==> src/rtl/dmem_port_arbiter_if.sv <==
// -----------------------------------------------------------------------------
// dmem_port_arbiter_if
// Bundles the two requester handshakes and the byte-wide data-memory port
// that dmem_port_arbiter sits between.
//
//   Requester n (n = 0 core load/store, n = 1 debug/DMA):
//     reqn   request, held until gntn
//     wen    1 = store, 0 = load
//     addrn  starting byte address
//     sizen  0 byte, 1 half, 2 word, 3 double
//     unsn   load zero-extend (1) / sign-extend (0)
//     wdatan store data, low bytes used
//     gntn   one-cycle pulse, command accepted
//     donen  one-cycle pulse, access complete
//     rdatan extended load result, held until the next load done
//   Memory:
//     mem_read / mem_write / mem_addr / mem_wdata  towards the memory
//     mem_rdata                                    from the memory
//
// slave  : the arbiter's view.
// master : the requesters' and memory's view (used by the testbench).
// -----------------------------------------------------------------------------
interface dmem_port_arbiter_if #(
  parameter int addr_size   = 64,
  parameter int data_length = 64
);
  logic                   req0,   req1;
  logic                   we0,    we1;
  logic [addr_size-1:0]   addr0,  addr1;
  logic [1:0]             size0,  size1;
  logic                   uns0,   uns1;
  logic [data_length-1:0] wdata0, wdata1;
  logic                   gnt0,   gnt1;
  logic                   done0,  done1;
  logic [data_length-1:0] rdata0, rdata1;

  logic                   mem_read;
  logic                   mem_write;
  logic [addr_size-1:0]   mem_addr;
  logic [7:0]             mem_wdata;
  logic [7:0]             mem_rdata;

  modport slave (
    input  req0, req1, we0, we1, addr0, addr1, size0, size1,
           uns0, uns1, wdata0, wdata1, mem_rdata,
    output gnt0, gnt1, done0, done1, rdata0, rdata1,
           mem_read, mem_write, mem_addr, mem_wdata
  );

  modport master (
    output req0, req1, we0, we1, addr0, addr1, size0, size1,
           uns0, uns1, wdata0, wdata1, mem_rdata,
    input  gnt0, gnt1, done0, done1, rdata0, rdata1,
           mem_read, mem_write, mem_addr, mem_wdata
  );
endinterface

==> src/rtl/dmem_port_arbiter.sv <==
// -----------------------------------------------------------------------------
// dmem_port_arbiter
// Shares one byte-wide data memory between two requesters with round-robin
// arbitration. A granted 1/2/4/8-byte access is played out as one byte beat
// per clock, little-endian, then a single DONE cycle reports completion and
// (for loads) presents the sign/zero-extended result.
//
// Ports:
//   clk    rising-edge clock
//   reset  asynchronous, active-high; aborts any access in flight
//   bus    dmem_port_arbiter_if.slave (requester handshakes + memory port)
//
// Every output is a flop: the memory writes level-sensitively, so mem_addr,
// mem_wdata and mem_write must only move on clock edges. data_length must be
// 64.
// -----------------------------------------------------------------------------
module dmem_port_arbiter #(
  parameter int addr_size   = 64,
  parameter int data_length = 64
) (
  input  logic               clk,
  input  logic               reset,
  dmem_port_arbiter_if.slave bus
);

  typedef enum logic [1:0] {
    IDLE = 2'd0,
    XFER = 2'd1,
    DONE = 2'd2
  } state_t;

  // Index of the final beat for a given access size (N-1).
  function automatic logic [2:0] last_beat(input logic [1:0] sz);
    logic [2:0] lb;
    case (sz)
      2'd0:    lb = 3'd0;
      2'd1:    lb = 3'd1;
      2'd2:    lb = 3'd3;
      default: lb = 3'd7;
    endcase
    return lb;
  endfunction

  // Extend the assembled load result from bit 8N-1.
  function automatic logic [data_length-1:0] extend(
    input logic [data_length-1:0] r,
    input logic [1:0]             sz,
    input logic                   u
  );
    logic [data_length-1:0] v;
    case (sz)
      2'd0:    v = {{56{~u & r[7]}},  r[7:0]};
      2'd1:    v = {{48{~u & r[15]}}, r[15:0]};
      2'd2:    v = {{32{~u & r[31]}}, r[31:0]};
      default: v = r;
    endcase
    return v;
  endfunction

  // FSM and latched command
  state_t                 state_q,  state_d;
  logic [2:0]             beat_q,   beat_d;
  logic                   last_q,   last_d;    // port granted most recently
  logic                   owner_q,  owner_d;   // port being serviced
  logic                   we_q,     we_d;
  logic [addr_size-1:0]   addr_q,   addr_d;
  logic [1:0]             size_q,   size_d;
  logic                   uns_q,    uns_d;
  logic [data_length-1:0] wdata_q,  wdata_d;
  logic [data_length-1:0] result_q, result_d;

  // Registered outputs
  logic                   gnt0_q,      gnt0_d;
  logic                   gnt1_q,      gnt1_d;
  logic                   done0_q,     done0_d;
  logic                   done1_q,     done1_d;
  logic [data_length-1:0] rdata0_q,    rdata0_d;
  logic [data_length-1:0] rdata1_q,    rdata1_d;
  logic                   mem_read_q,  mem_read_d;
  logic                   mem_write_q, mem_write_d;
  logic [addr_size-1:0]   mem_addr_q,  mem_addr_d;
  logic [7:0]             mem_wdata_q, mem_wdata_d;

  // Arbitration: a lone requester wins; on a tie the port not granted last.
  logic any_req;
  logic sel_port;

  always_comb begin
    // NOTE: every signal written in a combinational block gets a default
    // first, so no path leaves it unassigned and no latch is inferred.
    any_req  = bus.req0 | bus.req1;
    sel_port = 1'b0;
    if (bus.req0 && bus.req1) begin
      sel_port = ~last_q;
    end else if (bus.req1) begin
      sel_port = 1'b1;
    end
  end

  // ---------------------------------------------------------------------------
  // State register
  // ---------------------------------------------------------------------------
  always_ff @(posedge clk or posedge reset) begin
    // NOTE: sequential state uses non-blocking assignments so every flop
    // samples pre-edge values regardless of statement order; the async reset
    // clears all of them immediately, which also drops mem_write mid-access.
    if (reset) begin
      state_q     <= IDLE;
      beat_q      <= '0;
      last_q      <= 1'b1;
      owner_q     <= 1'b0;
      we_q        <= 1'b0;
      addr_q      <= '0;
      size_q      <= '0;
      uns_q       <= 1'b0;
      wdata_q     <= '0;
      result_q    <= '0;
      gnt0_q      <= 1'b0;
      gnt1_q      <= 1'b0;
      done0_q     <= 1'b0;
      done1_q     <= 1'b0;
      rdata0_q    <= '0;
      rdata1_q    <= '0;
      mem_read_q  <= 1'b0;
      mem_write_q <= 1'b0;
      mem_addr_q  <= '0;
      mem_wdata_q <= '0;
    end else begin
      state_q     <= state_d;
      beat_q      <= beat_d;
      last_q      <= last_d;
      owner_q     <= owner_d;
      we_q        <= we_d;
      addr_q      <= addr_d;
      size_q      <= size_d;
      uns_q       <= uns_d;
      wdata_q     <= wdata_d;
      result_q    <= result_d;
      gnt0_q      <= gnt0_d;
      gnt1_q      <= gnt1_d;
      done0_q     <= done0_d;
      done1_q     <= done1_d;
      rdata0_q    <= rdata0_d;
      rdata1_q    <= rdata1_d;
      mem_read_q  <= mem_read_d;
      mem_write_q <= mem_write_d;
      mem_addr_q  <= mem_addr_d;
      mem_wdata_q <= mem_wdata_d;
    end
  end

  // ---------------------------------------------------------------------------
  // Next state: arbitration, command latch, beat sequencing, load assembly
  // ---------------------------------------------------------------------------
  always_comb begin
    state_d  = state_q;
    beat_d   = beat_q;
    last_d   = last_q;
    owner_d  = owner_q;
    we_d     = we_q;
    addr_d   = addr_q;
    size_d   = size_q;
    uns_d    = uns_q;
    wdata_d  = wdata_q;
    result_d = result_q;

    case (state_q)
      IDLE: begin
        if (any_req) begin
          state_d  = XFER;
          beat_d   = '0;
          last_d   = sel_port;
          owner_d  = sel_port;
          we_d     = sel_port ? bus.we1    : bus.we0;
          addr_d   = sel_port ? bus.addr1  : bus.addr0;
          size_d   = sel_port ? bus.size1  : bus.size0;
          uns_d    = sel_port ? bus.uns1   : bus.uns0;
          wdata_d  = sel_port ? bus.wdata1 : bus.wdata0;
          result_d = '0;
        end
      end

      XFER: begin
        // The load byte for this beat is on mem_rdata now; capture it at the edge.
        if (!we_q) begin
          result_d[{beat_q, 3'b000} +: 8] = bus.mem_rdata;
        end
        if (beat_q == last_beat(size_q)) begin
          state_d = DONE;
        end else begin
          beat_d = beat_q + 3'd1;
        end
      end

      DONE: begin
        state_d = IDLE;
        beat_d  = '0;
      end

      default: begin
        state_d = IDLE;
        beat_d  = '0;
      end
    endcase
  end

  // ---------------------------------------------------------------------------
  // Outputs: the values each output flop takes for the coming cycle
  // ---------------------------------------------------------------------------
  always_comb begin
    gnt0_d      = 1'b0;
    gnt1_d      = 1'b0;
    done0_d     = 1'b0;
    done1_d     = 1'b0;
    rdata0_d    = rdata0_q;
    rdata1_d    = rdata1_q;
    mem_read_d  = 1'b0;
    mem_write_d = 1'b0;
    mem_addr_d  = '0;
    mem_wdata_d = '0;

    // Grant pulse coincides with the first beat.
    if (state_q == IDLE && state_d == XFER) begin
      gnt0_d = ~owner_d;
      gnt1_d =  owner_d;
    end

    // Beat k drives address base+k (wrapping) and, for stores, byte k.
    if (state_d == XFER) begin
      mem_read_d  = ~we_d;
      mem_write_d =  we_d;
      mem_addr_d  = addr_d + addr_size'(beat_d);
      if (we_d) begin
        mem_wdata_d = wdata_d[{beat_d, 3'b000} +: 8];
      end
    end

    // Completion: extend using result_d, which already holds the final byte.
    if (state_d == DONE) begin
      done0_d = ~owner_q;
      done1_d =  owner_q;
      if (!we_q) begin
        if (owner_q) begin
          rdata1_d = extend(result_d, size_q, uns_q);
        end else begin
          rdata0_d = extend(result_d, size_q, uns_q);
        end
      end
    end
  end

  assign bus.gnt0      = gnt0_q;
  assign bus.gnt1      = gnt1_q;
  assign bus.done0     = done0_q;
  assign bus.done1     = done1_q;
  assign bus.rdata0    = rdata0_q;
  assign bus.rdata1    = rdata1_q;
  assign bus.mem_read  = mem_read_q;
  assign bus.mem_write = mem_write_q;
  assign bus.mem_addr  = mem_addr_q;
  assign bus.mem_wdata = mem_wdata_q;

endmodule

==> src/flat_wrapper.sv <==
// flat-port wrapper written by rule: the top's interface ports become plain ports
module dmem_port_arbiter_flat 
#(
  parameter int addr_size   = 64,
  parameter int data_length = 64
)
  (clk, reset, bus_req0, bus_req1, bus_we0, bus_we1, bus_addr0, bus_addr1, bus_size0, bus_size1, bus_uns0, bus_uns1, bus_wdata0, bus_wdata1, bus_mem_rdata, bus_gnt0, bus_gnt1, bus_done0, bus_done1, bus_rdata0, bus_rdata1, bus_mem_read, bus_mem_write, bus_mem_addr, bus_mem_wdata);
  dmem_port_arbiter_if #(.addr_size(addr_size), .data_length(data_length)) bus_i ();
  input  logic clk;
  input  logic reset;
  input wire logic [$bits(bus_i.req0)-1:0] bus_req0;
  input wire logic [$bits(bus_i.req1)-1:0] bus_req1;
  input wire logic [$bits(bus_i.we0)-1:0] bus_we0;
  input wire logic [$bits(bus_i.we1)-1:0] bus_we1;
  input wire logic [$bits(bus_i.addr0)-1:0] bus_addr0;
  input wire logic [$bits(bus_i.addr1)-1:0] bus_addr1;
  input wire logic [$bits(bus_i.size0)-1:0] bus_size0;
  input wire logic [$bits(bus_i.size1)-1:0] bus_size1;
  input wire logic [$bits(bus_i.uns0)-1:0] bus_uns0;
  input wire logic [$bits(bus_i.uns1)-1:0] bus_uns1;
  input wire logic [$bits(bus_i.wdata0)-1:0] bus_wdata0;
  input wire logic [$bits(bus_i.wdata1)-1:0] bus_wdata1;
  input wire logic [$bits(bus_i.mem_rdata)-1:0] bus_mem_rdata;
  output wire logic [$bits(bus_i.gnt0)-1:0] bus_gnt0;
  output wire logic [$bits(bus_i.gnt1)-1:0] bus_gnt1;
  output wire logic [$bits(bus_i.done0)-1:0] bus_done0;
  output wire logic [$bits(bus_i.done1)-1:0] bus_done1;
  output wire logic [$bits(bus_i.rdata0)-1:0] bus_rdata0;
  output wire logic [$bits(bus_i.rdata1)-1:0] bus_rdata1;
  output wire logic [$bits(bus_i.mem_read)-1:0] bus_mem_read;
  output wire logic [$bits(bus_i.mem_write)-1:0] bus_mem_write;
  output wire logic [$bits(bus_i.mem_addr)-1:0] bus_mem_addr;
  output wire logic [$bits(bus_i.mem_wdata)-1:0] bus_mem_wdata;
  assign bus_i.req0 = bus_req0;
  assign bus_i.req1 = bus_req1;
  assign bus_i.we0 = bus_we0;
  assign bus_i.we1 = bus_we1;
  assign bus_i.addr0 = bus_addr0;
  assign bus_i.addr1 = bus_addr1;
  assign bus_i.size0 = bus_size0;
  assign bus_i.size1 = bus_size1;
  assign bus_i.uns0 = bus_uns0;
  assign bus_i.uns1 = bus_uns1;
  assign bus_i.wdata0 = bus_wdata0;
  assign bus_i.wdata1 = bus_wdata1;
  assign bus_i.mem_rdata = bus_mem_rdata;
  assign bus_gnt0 = bus_i.gnt0;
  assign bus_gnt1 = bus_i.gnt1;
  assign bus_done0 = bus_i.done0;
  assign bus_done1 = bus_i.done1;
  assign bus_rdata0 = bus_i.rdata0;
  assign bus_rdata1 = bus_i.rdata1;
  assign bus_mem_read = bus_i.mem_read;
  assign bus_mem_write = bus_i.mem_write;
  assign bus_mem_addr = bus_i.mem_addr;
  assign bus_mem_wdata = bus_i.mem_wdata;
  dmem_port_arbiter #(.addr_size(addr_size), .data_length(data_length)) u_core (.clk(clk), .reset(reset), .bus(bus_i));
endmodule
==> config.mk <==
export PLATFORM = ihp-sg13g2
export DESIGN_NAME = dmem_port_arbiter_flat
export DESIGN_NICKNAME = d
export VERILOG_FILES = /design/src/rtl/dmem_port_arbiter_if.sv /design/src/rtl/dmem_port_arbiter.sv /design/src/flat_wrapper.sv
export SDC_FILE = /design/constraint.sdc
export NUM_CORES = 1
export LEC_CHECK = 0
export ABC_CLOCK_PERIOD_IN_PS = 17800
export BUFFER_PORTS_ARGS = -buffer_cell sg13g2_buf_2
export CORE_ASPECT_RATIO = 1.1
export CORE_MARGIN = 20
export CORE_UTILIZATION = 39
export CTS_CLUSTER_DIAMETER = 50
export DETAILED_ROUTE_END_ITERATION = 8
export MAX_ROUTING_LAYER = Metal4
export PLACE_DENSITY = 0.7
export SLEW_MARGIN = 10
export SYNTH_ARGS = -nofsm -noshare
export SYNTH_HDL_FRONTEND = slang
export SYNTH_SLANG_ARGS = --single-unit
==> constraint.sdc <==
create_clock -name clk -period 17.8 [get_ports clk]
set_input_delay 0.89 -clock clk [delete_from_list [all_inputs] [get_ports clk]]
set_output_delay 0.89 -clock clk [all_outputs]
set_load 0.05 [all_outputs]
==> ihp-sg13g2_excerpts/config.mk <==
# Excerpt of ihp-sg13g2/config.mk
# The design's config.mk overrides what is set with ?=.
export DONT_USE_CELLS += \
sg13g2_lgcp_1 \
sg13g2_sighold \
sg13g2_slgcp_1 \
sg13g2_dfrbp_2
export CORE_MARGIN ?= 17.5
export PLACE_DENSITY ?= 0.65
export MIN_ROUTING_LAYER    ?= Metal2
export MAX_ROUTING_LAYER    ?= Metal5
==> ihp-sg13g2_excerpts/tech.lef <==
# Excerpt of ihp-sg13g2/lef/sg13g2_tech.lef
LAYER Metal1
  TYPE ROUTING ;
  DIRECTION HORIZONTAL ;
  PITCH 0.42 ;
  WIDTH 0.16 ;
END Metal1
LAYER Metal2
  TYPE ROUTING ;
  DIRECTION VERTICAL ;
  PITCH 0.48 ;
  WIDTH 0.20 ;
END Metal2
LAYER Metal3
  TYPE ROUTING ;
  DIRECTION HORIZONTAL ;
  PITCH 0.42 ;
  WIDTH 0.20 ;
END Metal3
LAYER Metal4
  TYPE ROUTING ;
  DIRECTION VERTICAL ;
  PITCH 0.48 ;
  WIDTH 0.20 ;
END Metal4
LAYER Metal5
  TYPE ROUTING ;
  DIRECTION HORIZONTAL ;
  PITCH 0.42 ;
  WIDTH 0.20 ;
END Metal5
# Excerpt of ihp-sg13g2/lef/sg13g2_stdcell.lef
SITE CoreSite
  CLASS CORE ;
  SIZE 0.48 BY 3.78 ;
END CoreSite
==> ihp-sg13g2_excerpts/setRC.tcl <==
# Excerpt of ihp-sg13g2/setRC.tcl
# Resistance in kohm and capacitance in pF, per um of wire. Final timing uses extracted values instead.
set_layer_rc -layer Metal2 -resistance 2.53519E-03 -capacitance 1.69121E-04
set_layer_rc -layer Metal3 -resistance 1.54329E-03 -capacitance 1.82832E-04
set_layer_rc -layer Metal4 -resistance 6.31424E-04 -capacitance 1.66454E-04
set_layer_rc -layer Metal5 -resistance 6.84051E-04 -capacitance 8.57431E-05
set_wire_rc -signal -resistance 2.07259E-03 -capacitance 1.73072E-04
set_wire_rc -clock -resistance 2.48603E-03 -capacitance 1.44812E-04
==> ihp-sg13g2_excerpts/cells.lib <==
/* Parts of the Liberty data used for synthesis and timing (excerpt, values as in the source). It
   holds, for a selection of cell families, the type with the most total area after synthesis of the
   first run. It also covers part of the worst setup path after synthesis of the first run. Delay
   tables are given for some arcs of that path, cut to the rows and columns near its slews and
   loads. Where several tables fit an arc's edges, the slowest sets its delay; tables that set no
   delay on this path are left out. Further tables are examples, with their first few index points
   only. Everything else is left out. */
/* ihp-sg13g2/lib/sg13g2_stdcell_typ_1p20V_25C.lib */
library (sg13g2_stdcell_typ_1p20V_25C) {
  delay_model : table_lookup;
  capacitive_load_unit (1,pf);
  leakage_power_unit : "1pW";
  time_unit : "1ns";
  voltage_unit : "1V";
  input_threshold_pct_fall : 50;
  input_threshold_pct_rise : 50;
  nom_temperature : 25;
  nom_voltage : 1.2;
  output_threshold_pct_fall : 50;
  output_threshold_pct_rise : 50;
  slew_lower_threshold_pct_fall : 20;
  slew_lower_threshold_pct_rise : 20;
  slew_upper_threshold_pct_fall : 80;
  slew_upper_threshold_pct_rise : 80;
  operating_conditions (sg13g2_stdcell_typ_1p20V_25C) {
    process : 1;
    temperature : 25;
    voltage : 1.2;
  }
  power_lut_template (POWER_7x7ds1) {
    variable_1 : input_transition_time;
    variable_2 : total_output_net_capacitance;
  }
  lu_table_template (TIMING_DELAY_7x7ds1) {
    variable_1 : input_net_transition;
    variable_2 : total_output_net_capacitance;
  }
  power_lut_template (passive_POWER_7x1ds1) {
    variable_1 : input_transition_time;
  }
  cell (sg13g2_a21oi_1) {
    area : 9.072;
    cell_leakage_power : 114.477;
    pin (Y) {
      direction : "output";
      function : "!((A1*A2)+B1)";
    }
    pin (A1) {
      direction : "input";
      capacitance : 0.00301392;
    }
    pin (A2) {
      direction : "input";
      capacitance : 0.00304949;
    }
    pin (B1) {
      direction : "input";
      capacitance : 0.00287829;
    }
  }
  cell (sg13g2_buf_16) {
    area : 45.36;
    pin (X) {
      direction : "output";
      function : "A";
      timing () {
        related_pin : "A";
        timing_sense : positive_unate;
        timing_type : combinational;
        cell_fall (TIMING_DELAY_7x7ds1) {
          index_1 ("0.0186, 0.0966");
          index_2 ("0.001, 0.3744, 0.624");
          values ( \
            "0.0631229, 0.12956, 0.165312", \
            "0.100157, 0.167888, 0.203552" \
          );
        }
      }
    }
    pin (A) {
      direction : "input";
      capacitance : 0.0170499;
    }
  }
  cell (sg13g2_dfrbpq_1) {
    area : 48.9888;
    cell_leakage_power : 510.516;
    pin (Q) {
      direction : "output";
      function : "IQ";
    }
    pin (CLK) {
      direction : "input";
      capacitance : 0.00276968;
      internal_power () {
        rise_power (passive_POWER_7x1ds1) {
          index_1 ("0.0186, 0.0966");
          values ( \
            "0.0110468, 0.0106605" \
          );
        }
      }
    }
    pin (D) {
      direction : "input";
      capacitance : 0.00141962;
    }
    pin (RESET_B) {
      direction : "input";
      capacitance : 0.00508666;
    }
    ff (IQ,IQN) {
      clear : "RESET_B'";
      clocked_on : "CLK";
      next_state : "D";
    }
  }
  cell (sg13g2_mux2_1) {
    area : 18.144;
    pin (X) {
      direction : "output";
      function : "(!S*A0)+(S*A1)";
      timing () {
        related_pin : "S";
        timing_sense : negative_unate;
        timing_type : combinational;
        when : "(A0 * !A1)";
        cell_fall (TIMING_DELAY_7x7ds1) {
          index_1 ("0.0186, 0.0966, 0.174");
          index_2 ("0.001, 0.0234");
          values ( \
            "0.138607, 0.204684", \
            "0.171992, 0.237997", \
            "0.193266, 0.259153" \
          );
        }
      }
    }
    pin (A0) {
      direction : "input";
      capacitance : 0.00278055;
    }
    pin (A1) {
      direction : "input";
      capacitance : 0.00288461;
    }
    pin (S) {
      direction : "input";
      capacitance : 0.00505031;
    }
  }
  cell (sg13g2_nand2_1) {
    area : 7.2576;
    cell_leakage_power : 81.2456;
    pin (Y) {
      direction : "output";
      function : "!(A*B)";
    }
    pin (A) {
      direction : "input";
      capacitance : 0.00288593;
    }
    pin (B) {
      direction : "input";
      capacitance : 0.00297812;
    }
  }
  cell (sg13g2_nand4_1) {
    area : 10.8864;
    pin (Y) {
      direction : "output";
      function : "!(A*B*C*D)";
      timing () {
        related_pin : "B";
        timing_sense : negative_unate;
        timing_type : combinational;
        cell_fall (TIMING_DELAY_7x7ds1) {
          index_1 ("0.0186, 0.0966");
          index_2 ("0.001, 0.0234");
          values ( \
            "0.0712232, 0.249198", \
            "0.0971045, 0.281225" \
          );
        }
      }
    }
    pin (A) {
      direction : "input";
      capacitance : 0.00287103;
    }
    pin (B) {
      direction : "input";
      capacitance : 0.00301034;
    }
    pin (C) {
      direction : "input";
      capacitance : 0.00302907;
    }
    pin (D) {
      direction : "input";
      capacitance : 0.00299934;
    }
  }
  cell (sg13g2_nor2_1) {
    area : 7.2576;
    cell_leakage_power : 82.9235;
    pin (Y) {
      direction : "output";
      function : "!(A+B)";
      internal_power () {
        related_pin : "B";
        rise_power (POWER_7x7ds1) {
          index_1 ("0.0186, 0.0966, 0.174");
          index_2 ("0.001, 0.0234");
          values ( \
            "0.00214703, 0.00254861", \
            "0.00206685, 0.00230515", \
            "0.00221496, 0.00228389" \
          );
        }
      }
    }
    pin (A) {
      direction : "input";
      capacitance : 0.00304068;
    }
    pin (B) {
      direction : "input";
      capacitance : 0.00291906;
    }
  }
  cell (sg13g2_nor2b_2) {
    area : 12.7008;
    pin (Y) {
      direction : "output";
      function : "!(A+!B_N)";
      timing () {
        related_pin : "B_N";
        timing_sense : positive_unate;
        timing_type : combinational;
        cell_rise (TIMING_DELAY_7x7ds1) {
          index_1 ("0.0186, 0.0966, 0.174");
          index_2 ("0.001, 0.0468");
          values ( \
            "0.0785573, 0.213982", \
            "0.116584, 0.252127", \
            "0.14183, 0.278166" \
          );
        }
      }
    }
    pin (A) {
      direction : "input";
      capacitance : 0.00567165;
    }
    pin (B_N) {
      direction : "input";
      capacitance : 0.00268047;
    }
  }
  cell (sg13g2_o21ai_1) {
    area : 9.072;
    cell_leakage_power : 126.64;
    pin (Y) {
      direction : "output";
      function : "!((A1+A2)*B1)";
    }
    pin (A1) {
      direction : "input";
      capacitance : 0.00337155;
    }
    pin (A2) {
      direction : "input";
      capacitance : 0.0033406;
    }
    pin (B1) {
      direction : "input";
      capacitance : 0.00320963;
    }
  }
  cell (sg13g2_or3_1) {
    area : 12.7008;
    pin (X) {
      direction : "output";
      function : "(A+B+C)";
      timing () {
        related_pin : "B";
        timing_sense : positive_unate;
        timing_type : combinational;
        cell_fall (TIMING_DELAY_7x7ds1) {
          index_1 ("0.0186, 0.0966, 0.174");
          index_2 ("0.001, 0.0234");
          values ( \
            "0.128107, 0.203094", \
            "0.156272, 0.231527", \
            "0.177169, 0.254006" \
          );
        }
      }
    }
    pin (A) {
      direction : "input";
      capacitance : 0.00259423;
    }
    pin (B) {
      direction : "input";
      capacitance : 0.00252763;
    }
    pin (C) {
      direction : "input";
      capacitance : 0.00240308;
    }
  }
}
=== The excerpt's cells in the synthesized netlist of the first run ===
{| class="wikitable"
|+ Cells by type
! cell type !! count !! area of all instances (µm²)
|-
| dfrbpq_1 || 409 || 20036.4
|-
| nor2_1 || 292 || 2119.2
|-
| o21ai_1 || 173 || 1569.5
|-
| nand2_1 || 199 || 1444.3
|-
| a21oi_1 || 156 || 1415.2
|-
| mux2_1 || 28 || 508.0
|-
| nand4_1 || 20 || 217.7
|-
| buf_16 || 4 || 181.4
|-
| or3_1 || 12 || 152.4
|-
| nor2b_2 || 1 || 12.7
|-
| types not in the excerpt (30) || 799 || 8313.5
|-
| all cells || 2093 || 35970.4
|}

=== Worst setup path after synthesis of the first run, arc by arc ===
OpenSTA, ideal clock, no wires.

* Path kind: input to register
* Arrival at the input port: 0.8900 ns

{| class="wikitable"
|+ Arcs
! cell type !! pins !! edges !! input transition (ns) !! load (pF) !! cell delay (ns)
|-
| buf_8 || A->X || rise->rise || 0.0000 || 0.0139 || 0.0519
|-
| nor2b_2 || B_N->Y || rise->rise || 0.0197 || 0.0077 || 0.0990
|-
| nand3b_1 || A_N->Y || rise->rise || 0.0553 || 0.0087 || 0.0930
|-
| buf_8 || A->X || rise->rise || 0.0574 || 0.0530 || 0.0952
|-
| inv_16 || A->Y || rise->fall || 0.0410 || 0.0626 || 0.0342
|-
| buf_16 || A->X || fall->fall || 0.0232 || 0.0295 || 0.0704
|-
| a221oi_1 || A2->Y || fall->rise || 0.0217 || 0.0027 || 0.1346
|-
| buf_2 || A->X || rise->rise || 0.1029 || 0.0102 || 0.1098
|-
| nand4_1 || B->Y || rise->fall || 0.0361 || 0.0081 || 0.1335
|-
| or4_1 || C->X || fall->fall || 0.1278 || 0.0036 || 0.2104
|-
| buf_4 || A->X || fall->fall || 0.0445 || 0.0219 || 0.0895
|-
| or3_1 || B->X || fall->fall || 0.0324 || 0.0036 || 0.1416
|-
| buf_4 || A->X || fall->fall || 0.0362 || 0.0287 || 0.0902
|-
| buf_16 || A->X || fall->fall || 0.0370 || 0.0605 || 0.0825
|-
| nor4_2 || C->Y || fall->rise || 0.0278 || 0.0051 || 0.1189
|-
| mux2_1 || S->X || rise->fall || 0.1193 || 0.0014 || 0.1795
|}

* Arrival time: 2.6242 ns
* Data required time: 17.6782 ns
* Path slack: 15.0541 ns

==> results of run 1 <==
[per-layer routing]
metal / share of wire, % / up-vias / track usage, %
Metal1: - / 8426 / -
Metal2: 44 / 7866 / 21.0
Metal3: 54 / 301 / 19.8
Metal4: 1.6 / 0 / 0.0433
Metal5: 0 / - / -
[worst max-delay path: stages]
cell and delay, ns:
buf_2 0.08, nor2b_2 0.12, nand3b_1 0.22, buf_1 0.32
inv_16 0.06, buf_1 0.16, buf_1 0.21, buf_1 0.16
buf_1 0.14, buf_1 0.17, buf_1 0.17, a221oi_1 0.37
nand4_1 0.37, nor4_2 0.20, nand4_1 0.49, nor3_2 0.18
mux2_1 0.21
[flip-flops by register name (all words and copies together) (netlist names), 3 cells and up]
signal and flops:
u_core.bus.rdata0 64, u_core.beat_q 3, u_core.bus.mem_addr 64, u_core.bus.rdata1 64, u_core.addr_q 64, u_core.bus.mem_wdata 8
u_core.result_q 64, u_core.wdata_q 64
[per-stage QoR]
stage	power, uW	hold WS, ns
floorplan	2890	0.245
global placement	3220	0.252
detailed placement	3260	0.264
CTS	4460	0.272
global route	4640	0.288
finish	4460	0.270
[worst min path at each step]
| stage | to | slack (ns) | startpoint |
|---|---|---|---|
| 2_1_floorplan | u_core.bus.done0 | 0.25 | u_core.owner_q |
| 3_3_place_gp | u_core.bus.done0 | 0.25 | u_core.owner_q |
| 3_5_place_dp | u_core.bus.done0 | 0.26 | u_core.owner_q |
| 4_1_cts | u_core.bus.done0 | 0.27 | u_core.owner_q |
| 5_1_grt | u_core.bus.done0 | 0.29 | u_core.owner_q |
| 6_report | u_core.bus.done0 | 0.27 | u_core.owner_q |
[layout by cell type (no fill, tap or decap), types with 9 or more instances in the layout]
master	count
inv_2	13
buf_1	231
a221oi_1	54
nand4_1	20
nand2_1	199
nand2b_1	12
nor3_1	81
and4_1	10
o21ai_1	173
or3_1	12
and2_1	11
mux4_1	16
nor2_1	292
nor4_1	9
inv_1	154
dfrbpq_1	409
nand3_1	24
and3_1	13
nand3b_1	10
a21o_1	46
nor3_2	20
buf_2	481
mux2_1	28
xnor2_1	19
buf_16	101
nor2b_1	73
a21oi_1	156
[cell type report]
cell class | instances | area (um^2)
Fill cell | 5019 | 46200
Sequential cell | 409 | 20000
Multi-Input combinational cell | 1298 | 12600
Timing Repair Buffer | 712 | 6040
Clock buffer | 108 | 4750
Inverter | 152 | 864
Clock inverter | 18 | 125
[power groups by stage]
| stage | sequential (uW) | combinational, uW | clock, uW |
|---|---|---|---|
| after floorplan | 2190 | 700 | 0 |
| after global placement | 1880 | 1350 | 0 |
| after detailed placement | 1880 | 1380 | 0 |
| after CTS | 1870 | 1390 | 1200 |
| after global routing | 1900 | 1500 | 1240 |
| final | 1870 | 1390 | 1200 |
[kinds of logic (layout without fill, tap and decap cells)]
| logic type | Yosys count | after routing | synth area share (%) |
|---|---|---|---|
| buffers and inverters | 386 | 990 | 9.15 |
| multiplexers | 44 | 44 | 3.11 |
| XOR/XNOR | 20 | 20 | 0.807 |
| AND/OR/NAND/NOR | 803 | 803 | 19.1 |
| AO/OA/AOI/OAI | 431 | 431 | 12.2 |
| flip-flops | 409 | 409 | 55.7 |
==> metrics.md, run 1 <==
| Metric | Value |
|---|---|
| Status | `finished with violations` |
| Failing checks | `fanout limit` |
| Post_cts resized | `0` |
| Worst slew margin | `73.8%` |
| VDD IR max | `2010 uV` |
| Post-Syn Area | `36,000 um^2` |
| Gr usage total | `between 10 and 15%` |
| Post-Place Cells | `2,571` |
| Max cap viols | `0` |
| Fin crit period | `4.30 ns` |
| Die Width | `330 um` |
| Wire length per cell | `35.1 um` |
| Synth unique cells | `40` |
| Placed Area | `39,600 um^2` |
| Synth top cells by count | `dfrbpq_1 (409), nor2_1 (292), nand2_1 (199), o21ai_1 (173), a21oi_1 (156)` |
| Hold Fails Final Rpt | `0` |
| Tap cells | `0` |
| First-pass GRT wire length | `between 100 and 150 mm` |
| Top-count cell post-synth | `dfrbpq_1` |
| Clock transition at the registers of the reported paths | `0.02 ns` |
| Sequential power share | `a little over two fifths` |
| Sw Share | `a little under a third` |
| Hold path cells | `1` |
| Final worst-path cycle share | `24.2%` |
| Worst R2R End | `u_core.bus.mem_addr[60]` |
| Max Root-Sink Buffers | `3` |
| R2r startpoint | `u_core.state_q[0]` |
| Site Rows | `83` |
| Pins over their fanout limit | `1` |
| CTS root buf | `buf_16` |
| Layout overhead on the synthesized area | `23.6%` |
| First-pass iteration count of the detailed router | `6` |
| Worst Hold Class | `register to register` |
| Worst skew pair latency | `0.33 ns` |
| Syn nets | `2,369` |
| Worst-Margin Slew | `0.657 ns` |
| Final ANT Viol Nets | `0` |
| YS warnings | `1` |
| ANT cells | `0` |
| Final worst slack | `13.50 ns` |
| Critical path type | `primary input to register` |
| Comb power frac | `between 30 and 40%` |
| Initial antenna violation count | `0` |
| Fin area | `between 40,000 and 50,000 um^2` |
| Syn_area_per_cell | `roughly 17 um^2` |
| Total grt overflow | `0` |
| Main area contributors after synthesis | `dfrbpq_1 (56%), nor2_1 (5.9%), o21ai_1 (4.4%)` |
| R2R Setup Slk | `13.95 ns` |
| WL Metal2 | `41.6 mm` |
| Cell count after synthesis | `2,093` |
| Vias in the first global route | `17,818` |
| Post-synth top flop | `dfrbpq_1` |
| Largest net degree at the start of global routing | `17` |
| Routed Wire Length | `between 90 and 100 mm` |
| Initial DRC count | `768` |
| RD Place Congestion | `0.829` |
| Pre-CTS setup slack | `13.20 ns` |
| Crit path capture type | `register` |
| Clock Power Share | `26.9%` |
| #FFs+latches synth | `between 400 and 500` |
| Crit-path max FO | `8` |
| Max Transition Viols Final | `0` |
| R2R depth | `16` |
| Net switching power | `about 1400 uW` |
| Buffer count from post-CTS setup fixing | `0` |
| Metal3 wire length | `51.7 mm` |
| Drt drc | `0` |
| WP data arrival | `roughly 4.5 ns` |
| Io pins | `482` |
| Int Pwr | `3030 uW` |
| Critical path required time | `18.00 ns` |
| RSZ-0062 raised after global routing | `false` |
| Vias | `16,593` |
| Non-Filler Instances | `2,697` |
| Setup violations, final | `0` |
| PwrDens | `100 nW/um^2` |
| Layout Skew | `0.0143 ns` |
| Crit path from | `bus_req0` |
| Synth top area share | `55.7%` |
| PortBufs | `481` |
| Clock buffer count from CTS | `82` |
| Register area share after synthesis | `55.7%` |
| WL Metal4 | `around 1.5 mm` |
| Final #Nets | `2,931` |
| Starting Density | `39.7%` |
| Utilization after layout | `slightly below 50%` |
| Core Area | `90,700 um^2` |
| Peak Freq | `232 MHz` |
| Clock sink total | `409` |
| Area of the die | `118,000 um^2` |
| Post-synth top area cell | `dfrbpq_1` |
| Layout cell share with drive strength beyond 1 | `23.5%` |
| CTS tree | `built` |
| Total negative setup slack | `0 ns` |
| Detailed Place HPWL | `77.1 mm` |
| H-tree Lvls | `4` |
| Static Leakage | `3.23 uW` |
| Die height | `359 um` |
| Startpoint types | `primary input` |
| Worst Setup EP | `u_core.bus.mem_addr[60]` |
| Hold buffer count at cts | `0` |
| Vias per Instance | `6.15` |
Note: power is estimated with default switching activity, not from simulation.
==> run 2, diff against run 1 <==
--- a/config.mk
+++ b/config.mk
@@ -5,7 +5,8 @@
 export SDC_FILE = /design/constraint.sdc
 export NUM_CORES = 1
 export LEC_CHECK = 0
-export ABC_CLOCK_PERIOD_IN_PS = 17800
+export ABC_AREA = 1
+export ABC_CLOCK_PERIOD_IN_PS = 4000
 export BUFFER_PORTS_ARGS = -buffer_cell sg13g2_buf_2
 export CORE_ASPECT_RATIO = 1.1
 export CORE_MARGIN = 20
==> constraint.sdc (replaced) <==
create_clock -name clk -period 4 [get_ports clk]
set_input_delay 0.2 -clock clk [delete_from_list [all_inputs] [get_ports clk]]
set_output_delay 0.2 -clock clk [all_outputs]
set_load 0.05 [all_outputs]
==> metrics.md, run 2 <==
| Metric | Value |
|---|---|
| Worst skew pair latency | `0.33 ns (about the same)` |
| PwrDens | `443 nW/um^2 (+340%)` |
| Status | `finished with violations` |
| Main area contributors after synthesis | `dfrbpq_1 (56%), nor2_1 (7.5%), mux2_1 (5.7%)` |
| Max Root-Sink Buffers | `3 (unchanged)` |
| Initial DRC count | `1,066 (+39%)` |
| Post-Syn Area | `35,900 um^2 (-0.10%)` |
| Initial antenna violation count | `0 (unchanged)` |
| Synth top area share | `55.8% (+0.061 points)` |
| Buffer count from post-CTS setup fixing | `0 (unchanged)` |
| Tap cells | `0 (unchanged)` |
| Io pins | `482 (unchanged)` |
| VDD IR max | `7490 uV (+270%)` |
| Total negative setup slack | `0 ns (unchanged)` |
| Startpoint types | `register` |
| Max cap viols | `0 (unchanged)` |
| Syn_area_per_cell | `16.2 um^2 (-5.6%)` |
| Final ANT Viol Nets | `0 (unchanged)` |
| RSZ-0062 raised after global routing | `false` |
| CTS root buf | `buf_16` |
| ANT cells | `0 (unchanged)` |
| Pins over their fanout limit | `1 (unchanged)` |
| Top-count cell post-synth | `dfrbpq_1` |
| Crit-path max FO | `8 (unchanged)` |
| Largest net degree at the start of global routing | `17 (unchanged)` |
| Register area share after synthesis | `55.8% (+0.061 points)` |
| Detailed Place HPWL | `76.6 mm (-0.61%)` |
| WL Metal4 | `2.80 mm (+83%)` |
| Peak Freq | `about 270 MHz` |
| Clock transition at the registers of the reported paths | `0.02 ns (about the same)` |
| Combined area of the multi-input logic cells | `13,000 um^2 (+2.9%)` |
| First-pass GRT wire length | `139 mm (+1.2%)` |
| WP data arrival | `3.88 ns (-0.63 ns)` |
| Commonest non-fill, non-tap cell in the layout | `buf_2` |
| Vias in the first global route | `18,543 (+4.1%)` |
| Post-synth top area cell | `dfrbpq_1` |
| Post-synth top flop | `dfrbpq_1` |
| Placed Area | `40,600 um^2 (+2.6%)` |
| WL Metal2 | `41.4 mm (-0.49%)` |
| RD Place Congestion | `0.846 (+2.1%)` |
| Static Leakage | `3.16 uW (-2.2%)` |
| Gr usage total | `14.2% (+0.087 points)` |
| Synth unique cells | `33 (-18%)` |
| Vias | `17,501 (+5.5%)` |
| Non-Filler Instances | `2,900 (+7.5%)` |
| YS warnings | `1 (unchanged)` |
| Area of the die | `118,000 um^2 (about the same)` |
| Site Rows | `83 (unchanged)` |
| Sequential cell area | `20,000 um^2 (unchanged)` |
| DR top layer | `Metal4` |
| CTS tree | `built` |
| Layout cell share with drive strength beyond 1 | `22.6% (-0.85 points)` |
| Core Area | `90,700 um^2 (unchanged)` |
| Layout Skew | `0.00572 ns (-0.00859 ns)` |
| Vias per Instance | `6.03 (-1.9%)` |
| Starting Density | `39.6% (-0.040 points)` |
| Worst slew margin | `73.4% (-0.36 points)` |
| Crit path capture type | `register` |
| Post_cts resized | `0 (unchanged)` |
| Failing checks | `fanout limit` |
| First-pass iteration count of the detailed router | `5 (-1)` |
| PortBufs | `481 (unchanged)` |
| Routed Wire Length | `94.7 mm (-0.13%)` |
| Layout overhead on the synthesized area | `26.8%` |
| Total grt overflow | `0 (unchanged)` |
| Post-Place Cells | `2,761 (+7.4%)` |
| Die height | `358 um (about the same)` |
| Clock sink total | `409 (unchanged)` |
| Hold Fails Final Rpt | `0 (unchanged)` |
| Synth top cells by count | `dfrbpq_1 (409), nor2_1 (370), inv_1 (297), o21ai_1 (164), nand2_1 (133)` |
| FILL cells | `5,019 (unchanged)` |
| Max Transition Viols Final | `0 (unchanged)` |
| Pwr Total | `20,200 uW (+350%)` |
| Setup violations, final | `0 (unchanged)` |
| WHS | `0.0841 ns (-0.186 ns)` |
| Final #Nets | `3,124 (+6.6%)` |
| Die Width | `329 um (about the same)` |
| Wire length per cell | `32.6 um (-7.1%)` |
| Worst Hold Class | `primary input to register` |
| Clock buffer count from CTS | `83 (+1.2%)` |
| Fin crit period | `3.69 ns` |
| Metal3 wire length | `50.5 mm (-2.3%)` |
| Drt drc | `0 (unchanged)` |
| Final worst-path cycle share | `approximately 92%` |
| Syn nets | `2,490 (+5.1%)` |
| H-tree Lvls | `4 (unchanged)` |
| Critical path required time | `4.20 ns (-13.80 ns)` |
| Critical path type | `register to register` |
| Fin area | `45,600 um^2 (+2.5%)` |
| Cell count after synthesis | `2,214 (+5.8%)` |
| Worst-Margin Slew | `0.666 ns (+0.00897 ns)` |
| Most frequent cells in the layout | `buf_2 (487), dfrbpq_1 (409), nor2_1 (370)` |
| #FFs+latches synth | `409 (unchanged)` |
==> run 2: cell count changes after synthesis, moves of 36 or more <==
cell	delta
nand2b_1	+36
a22oi_1	+74
nand2_1	-66
a21oi_1	-102
buf_2	-45
mux2_1	+84
inv_1	+148
nor2_1	+78
a221oi_1	-53
nand3_1	+65
==> run 2: cells by family after synthesis <==
family	after synthesis	synth area share [%]
buf+inv	449	8.04
xor+xnor	11	0.444
mux	112	5.66
simple gates	880	20.2
compound gates	353	9.90
flops	409	55.8
==> run 2: stage by stage <==
stage	worst slack [ns]	util [%]
after floorplan	0.127	-
after global placement	0.571	44.8
after detailed placement	0.454	44.8
after CTS	0.464	50.3
after global routing	0.0140	50.3
final	0.313	50.3
==> run 2: area by class of cell <==
cell class / instances / share of cell area, %
sequential: 409 / 44.0
multi-input combinational: 1356 / 28.5
timing repair buffer: 694 / 13.0
clock buffer: 109 / 10.3
inverter: 304 / 3.68
clock inverter: 28 / 0.434
==> run 2: metal layers <==
metal,vias up,track usage [%]
Metal3,518,19.5
Metal4,0,0.162
Metal1,8803,-
Metal2,8180,21.5
Metal5,-,-
==> run 2: where the power goes <==
part / internal [uW] / total, uW / switching, uW
clock: 3780 / 5300 / 1520
sequential: 7890 / 8400 / 511
combinational: 2000 / 6480 / 4480
==> run 2: worst max-delay path, stage by stage, from the launching register on <==
cell	delay (ns)
dfrbpq_1	0.19
nor2_2	0.12
o21ai_1	0.25
inv_2	0.15
buf_2	0.15
buf_1	0.19
buf_1	0.18
buf_1	0.21
buf_1	0.19
nor2_1	0.06
nor2b_1	0.14
inv_1	0.11
nor2_1	0.12
inv_1	0.09
nor2_1	0.07
inv_1	0.06
nor3_1	0.30
nand4_1	0.39
nor4_1	0.33
nand2_1	0.12
xnor2_1	0.11
nor2_1	0.06
==> run 2: path summary, 6_finish.rpt <==
check                                           from                 endpoint  slack [ns]  cells past startpoint
min in group asynchronous                      reset        u_core.addr_q[13]        0.19                      2
max in group asynchronous                      reset       u_core.wdata_q[17]        2.51                      7
worst max-delay path               u_core.state_q[1]  u_core.bus.mem_addr[58]        0.31                     21
worst max register to register     u_core.state_q[1]  u_core.bus.mem_addr[58]        0.31                     21
worst min register to register  u_core.bus.rdata0[0]     u_core.bus.rdata0[0]        0.29                      2
worst min-delay path                  bus_wdata0[16]       u_core.wdata_q[16]        0.08                      3
==> run 2: repair_timing <==
action,CTS,global route
setup endpoints to repair,0,0
endpoints found under the hold margin,2,0
hold buffers,2,0
==> run 3, diff against run 2 <==
--- a/config.mk
+++ b/config.mk
@@ -15,6 +15,7 @@
 export DETAILED_ROUTE_END_ITERATION = 8
 export MAX_ROUTING_LAYER = Metal4
 export PLACE_DENSITY = 0.7
+export REMOVE_ABC_BUFFERS = 1
 export SLEW_MARGIN = 10
 export SYNTH_ARGS = -nofsm -noshare
 export SYNTH_HDL_FRONTEND = slang
==> metrics.md, run 3 (synthesis results as in run 2) <==
| Metric | Value |
|---|---|
| Status | `finished with violations` |
| Failing checks | `fanout limit` |
| CP Depth | `20 (-4.8%)` |
| Die height | `358 um (unchanged)` |
| Post_cts resized | `0 (unchanged)` |
| Layout cell share with drive strength beyond 1 | `22.0% (-0.63 points)` |
| Layout overhead on the synthesized area | `24.9%` |
| Io pins | `482 (unchanged)` |
| Max incr delay on CP | `0.30 ns (-0.09 ns)` |
| Site Rows | `83 (unchanged)` |
| Worst R2R End | `u_core.bus.mem_addr[60]` |
| Worst skew pair latency | `0.33 ns (about the same)` |
| CTS root buf | `buf_16` |
| Sw Share | `32.5% (+0.25 points)` |
| Crit-path max FO | `8 (unchanged)` |
| Metal4 usage | `0.224% (+0.061 points)` |
| Comb power frac | `32.9% (+0.8 points)` |
| First-pass iteration count of the detailed router | `4 (-1)` |
| Max Transition Viols Final | `0 (unchanged)` |
| Vias per Instance | `5.93 (-1.7%)` |
| Int Pwr | `13,200 uW (-3.8%)` |
| WP data arrival | `3.71 ns (-0.17 ns)` |
| Starting Density | `39.6% (unchanged)` |
| First-pass GRT wire length | `139 mm (-0.39%)` |
| Initial DRC count | `872 (-18%)` |
| Crit path from | `u_core.state_q[0]` |
| ANT cells | `0 (unchanged)` |
| Setup violations, final | `0 (unchanged)` |
| Detailed Place HPWL | `77.8 mm (+1.5%)` |
| R2r startpoint | `u_core.state_q[0]` |
| Gr usage total | `14.2% (+0.014 points)` |
| Sequential power share | `43.1% (+1.5 points)` |
| Wire length per cell | `33.0 um (+0.97%)` |
| RD Place Congestion | `0.824 (-2.6%)` |
| Final worst-path cycle share | `88.3% (-3.9 points)` |
| Pins over their fanout limit | `1 (unchanged)` |
| Hold Fails Final Rpt | `0 (unchanged)` |
| Core Area | `90,700 um^2 (unchanged)` |
| H-tree Lvls | `4 (unchanged)` |
| R2R depth | `20 (-4.8%)` |
| Vias in the first global route | `18,415 (-0.69%)` |
| Hold buffer count at cts | `0 (-2)` |
| Max cap viols | `0 (unchanged)` |
| R2R Setup Slk | `0.47 ns (+0.16 ns)` |
| VDD IR max | `19,600 uV (+160%)` |
| Metal3 Use GR | `20.4% (+0.89 points)` |
| Metal2 Use GR | `20.4% (-1.1 points)` |
| Net switching power | `6330 uW (-2.7%)` |
| Tap cells | `0 (unchanged)` |
| Total grt overflow | `0 (unchanged)` |
| Startpoint types | `register` |
| PwrDens | `434 nW/um^2 (-1.9%)` |
| Final #Nets | `3,124 (unchanged)` |
| CP Cell Sequence | `nor2_2 > o21ai_1 > buf_1 > nor2_2 > buf_1 > buf_1 > a22oi_1 > nor2b_2 > inv_1 > nor4_1 > nand3_1 > nor3_2 > nand4_1 > nor2_2 > nand3_1 > nor3_2 > nand3_1 > nor3_2 > a21oi_1 > nor2_1` |
| Buf+Inv Stages, Crit Path | `4 (-5)` |
| Worst Setup EP | `u_core.bus.mem_addr[60]` |
| Layout Skew | `0.0190 ns (+0.0133 ns)` |
| Clock Power Share | `24.0% (-2.3 points)` |
| Clock sink total | `409 (unchanged)` |
| GRT busiest layer | `Metal2` |
| Slowest stage cell, crit path | `nand4_1` |
| Die Width | `329 um (unchanged)` |
| Static Leakage | `3.18 uW (+0.41%)` |
| Final ANT Viol Nets | `0 (unchanged)` |
| Clock buffer count from CTS | `79 (-4.8%)` |
| Drt drc | `0 (unchanged)` |
| Clock transition at the registers of the reported paths | `0.02 ns (about the same)` |
| CP top delay family | `simple AND/OR/NAND/NOR gates` |
| Worst-Margin Slew | `0.716 ns (+0.0502 ns)` |
| Commonest non-fill, non-tap cell in the layout | `buf_2` |
| Total negative setup slack | `0 ns (unchanged)` |
| Area of the die | `118,000 um^2 (unchanged)` |
| Most frequent cells in the layout | `buf_2 (486), dfrbpq_1 (409), nor2_1 (370)` |
| Vias | `17,072 (-2.5%)` |
| Critical path required time | `4.18 ns (-0.02 ns)` |
| Buffer count from post-CTS setup fixing | `0 (unchanged)` |
| Peak Freq | `283 MHz (+4.4%)` |
| Initial antenna violation count | `0 (unchanged)` |
| Max Root-Sink Buffers | `3 (unchanged)` |
| Crit path capture type | `register` |
| PortBufs | `481 (unchanged)` |
| CTS tree | `built` |
| Routed Wire Length | `94.9 mm (+0.24%)` |
| Placed Area | `40,700 um^2 (+0.12%)` |
| Worst slew margin | `71.4% (-2.0 points)` |
| RSZ-0062 raised after global routing | `false` |
| Largest net degree at the start of global routing | `17 (unchanged)` |
| Fin area | `44,900 um^2 (-1.5%)` |
| Worst Hold Class | `primary input to register` |
| Critical path type | `register to register` |
| Fin crit period | `3.53 ns (-0.155 ns)` |
run 3: cell type report:
type | instances | area [um^2]
Clock buffer | 93 | 4070
Clock inverter | 19 | 131
Fill cell | 5112 | 45800
Inverter | 304 | 1670
Multi-Input combinational cell | 1356 | 13000
Sequential cell | 409 | 20000
Timing Repair Buffer | 698 | 5950
run 3: worst min path at each step:
stage / startpoint / endpoint / slack, ns / depth (start not counted)
final: bus_wdata0[27] / u_core.wdata_q[27] / 0.08 / 3
after floorplan: u_core.owner_q / u_core.bus.done0 / 0.24 / 1
after global placement: u_core.bus.rdata0[5] / u_core.bus.rdata0[5] / 0.28 / 2
after CTS: bus_wdata0[5] / u_core.wdata_q[5] / 0.01 / 3
after global routing: bus_wdata0[5] / u_core.wdata_q[5] / 0.02 / 3
after detailed placement: u_core.bus.rdata0[3] / u_core.bus.rdata0[3] / 0.28 / 2
run 3: stage by stage:
stage | power (uW) | setup WS [ns] | util, % | cells | hold slack (ns)
2_1_floorplan | 12600 | -3.29 | - | 2069 | 0.242
3_3_place_gp | 14600 | 0.595 | 44.9 | 2767 | 0.281
3_5_place_dp | 14800 | 0.466 | 44.9 | 2767 | 0.285
4_1_cts | 19500 | 0.486 | 49.5 | 2879 | 0.0130
5_1_grt | 20300 | 0.122 | 49.5 | 2879 | 0.0202
6_report | 19500 | 0.469 | 49.5 | 2879 | 0.0844
run 3: power groups by stage:
stage,clock [uW],sequential (uW),combinational [uW]
after global routing,4860,8480,6940
after CTS,4690,8390,6390
after global placement,0,8400,6230
after floorplan,0,9700,2950
after detailed placement,0,8400,6350
final,4680,8390,6420
run 3: routing by layer:
metal   vias to the layer above  routed length [um]  part of all wire, %
Metal4                        0                2110                  2.2
Metal5                        -                   0                    0
Metal2                     7915               39900                   42
Metal1                     8785                   -                    -
Metal3                      372               52900                   56
run 3: worst register-to-register path: stages, from the launching register on:
cell and delay [ns]:
dfrbpq_1 0.20, nor2_2 0.07, o21ai_1 0.05, buf_1 0.20, nor2_2 0.10, buf_1 0.17, buf_1 0.18, a22oi_1 0.10
nor2b_2 0.13, inv_1 0.06, nor4_1 0.25, nand3_1 0.18, nor3_2 0.21, nand4_1 0.30, nor2_2 0.14, nand3_1 0.26
nor3_2 0.23, nand3_1 0.23, nor3_2 0.15, a21oi_1 0.11, nor2_1 0.07
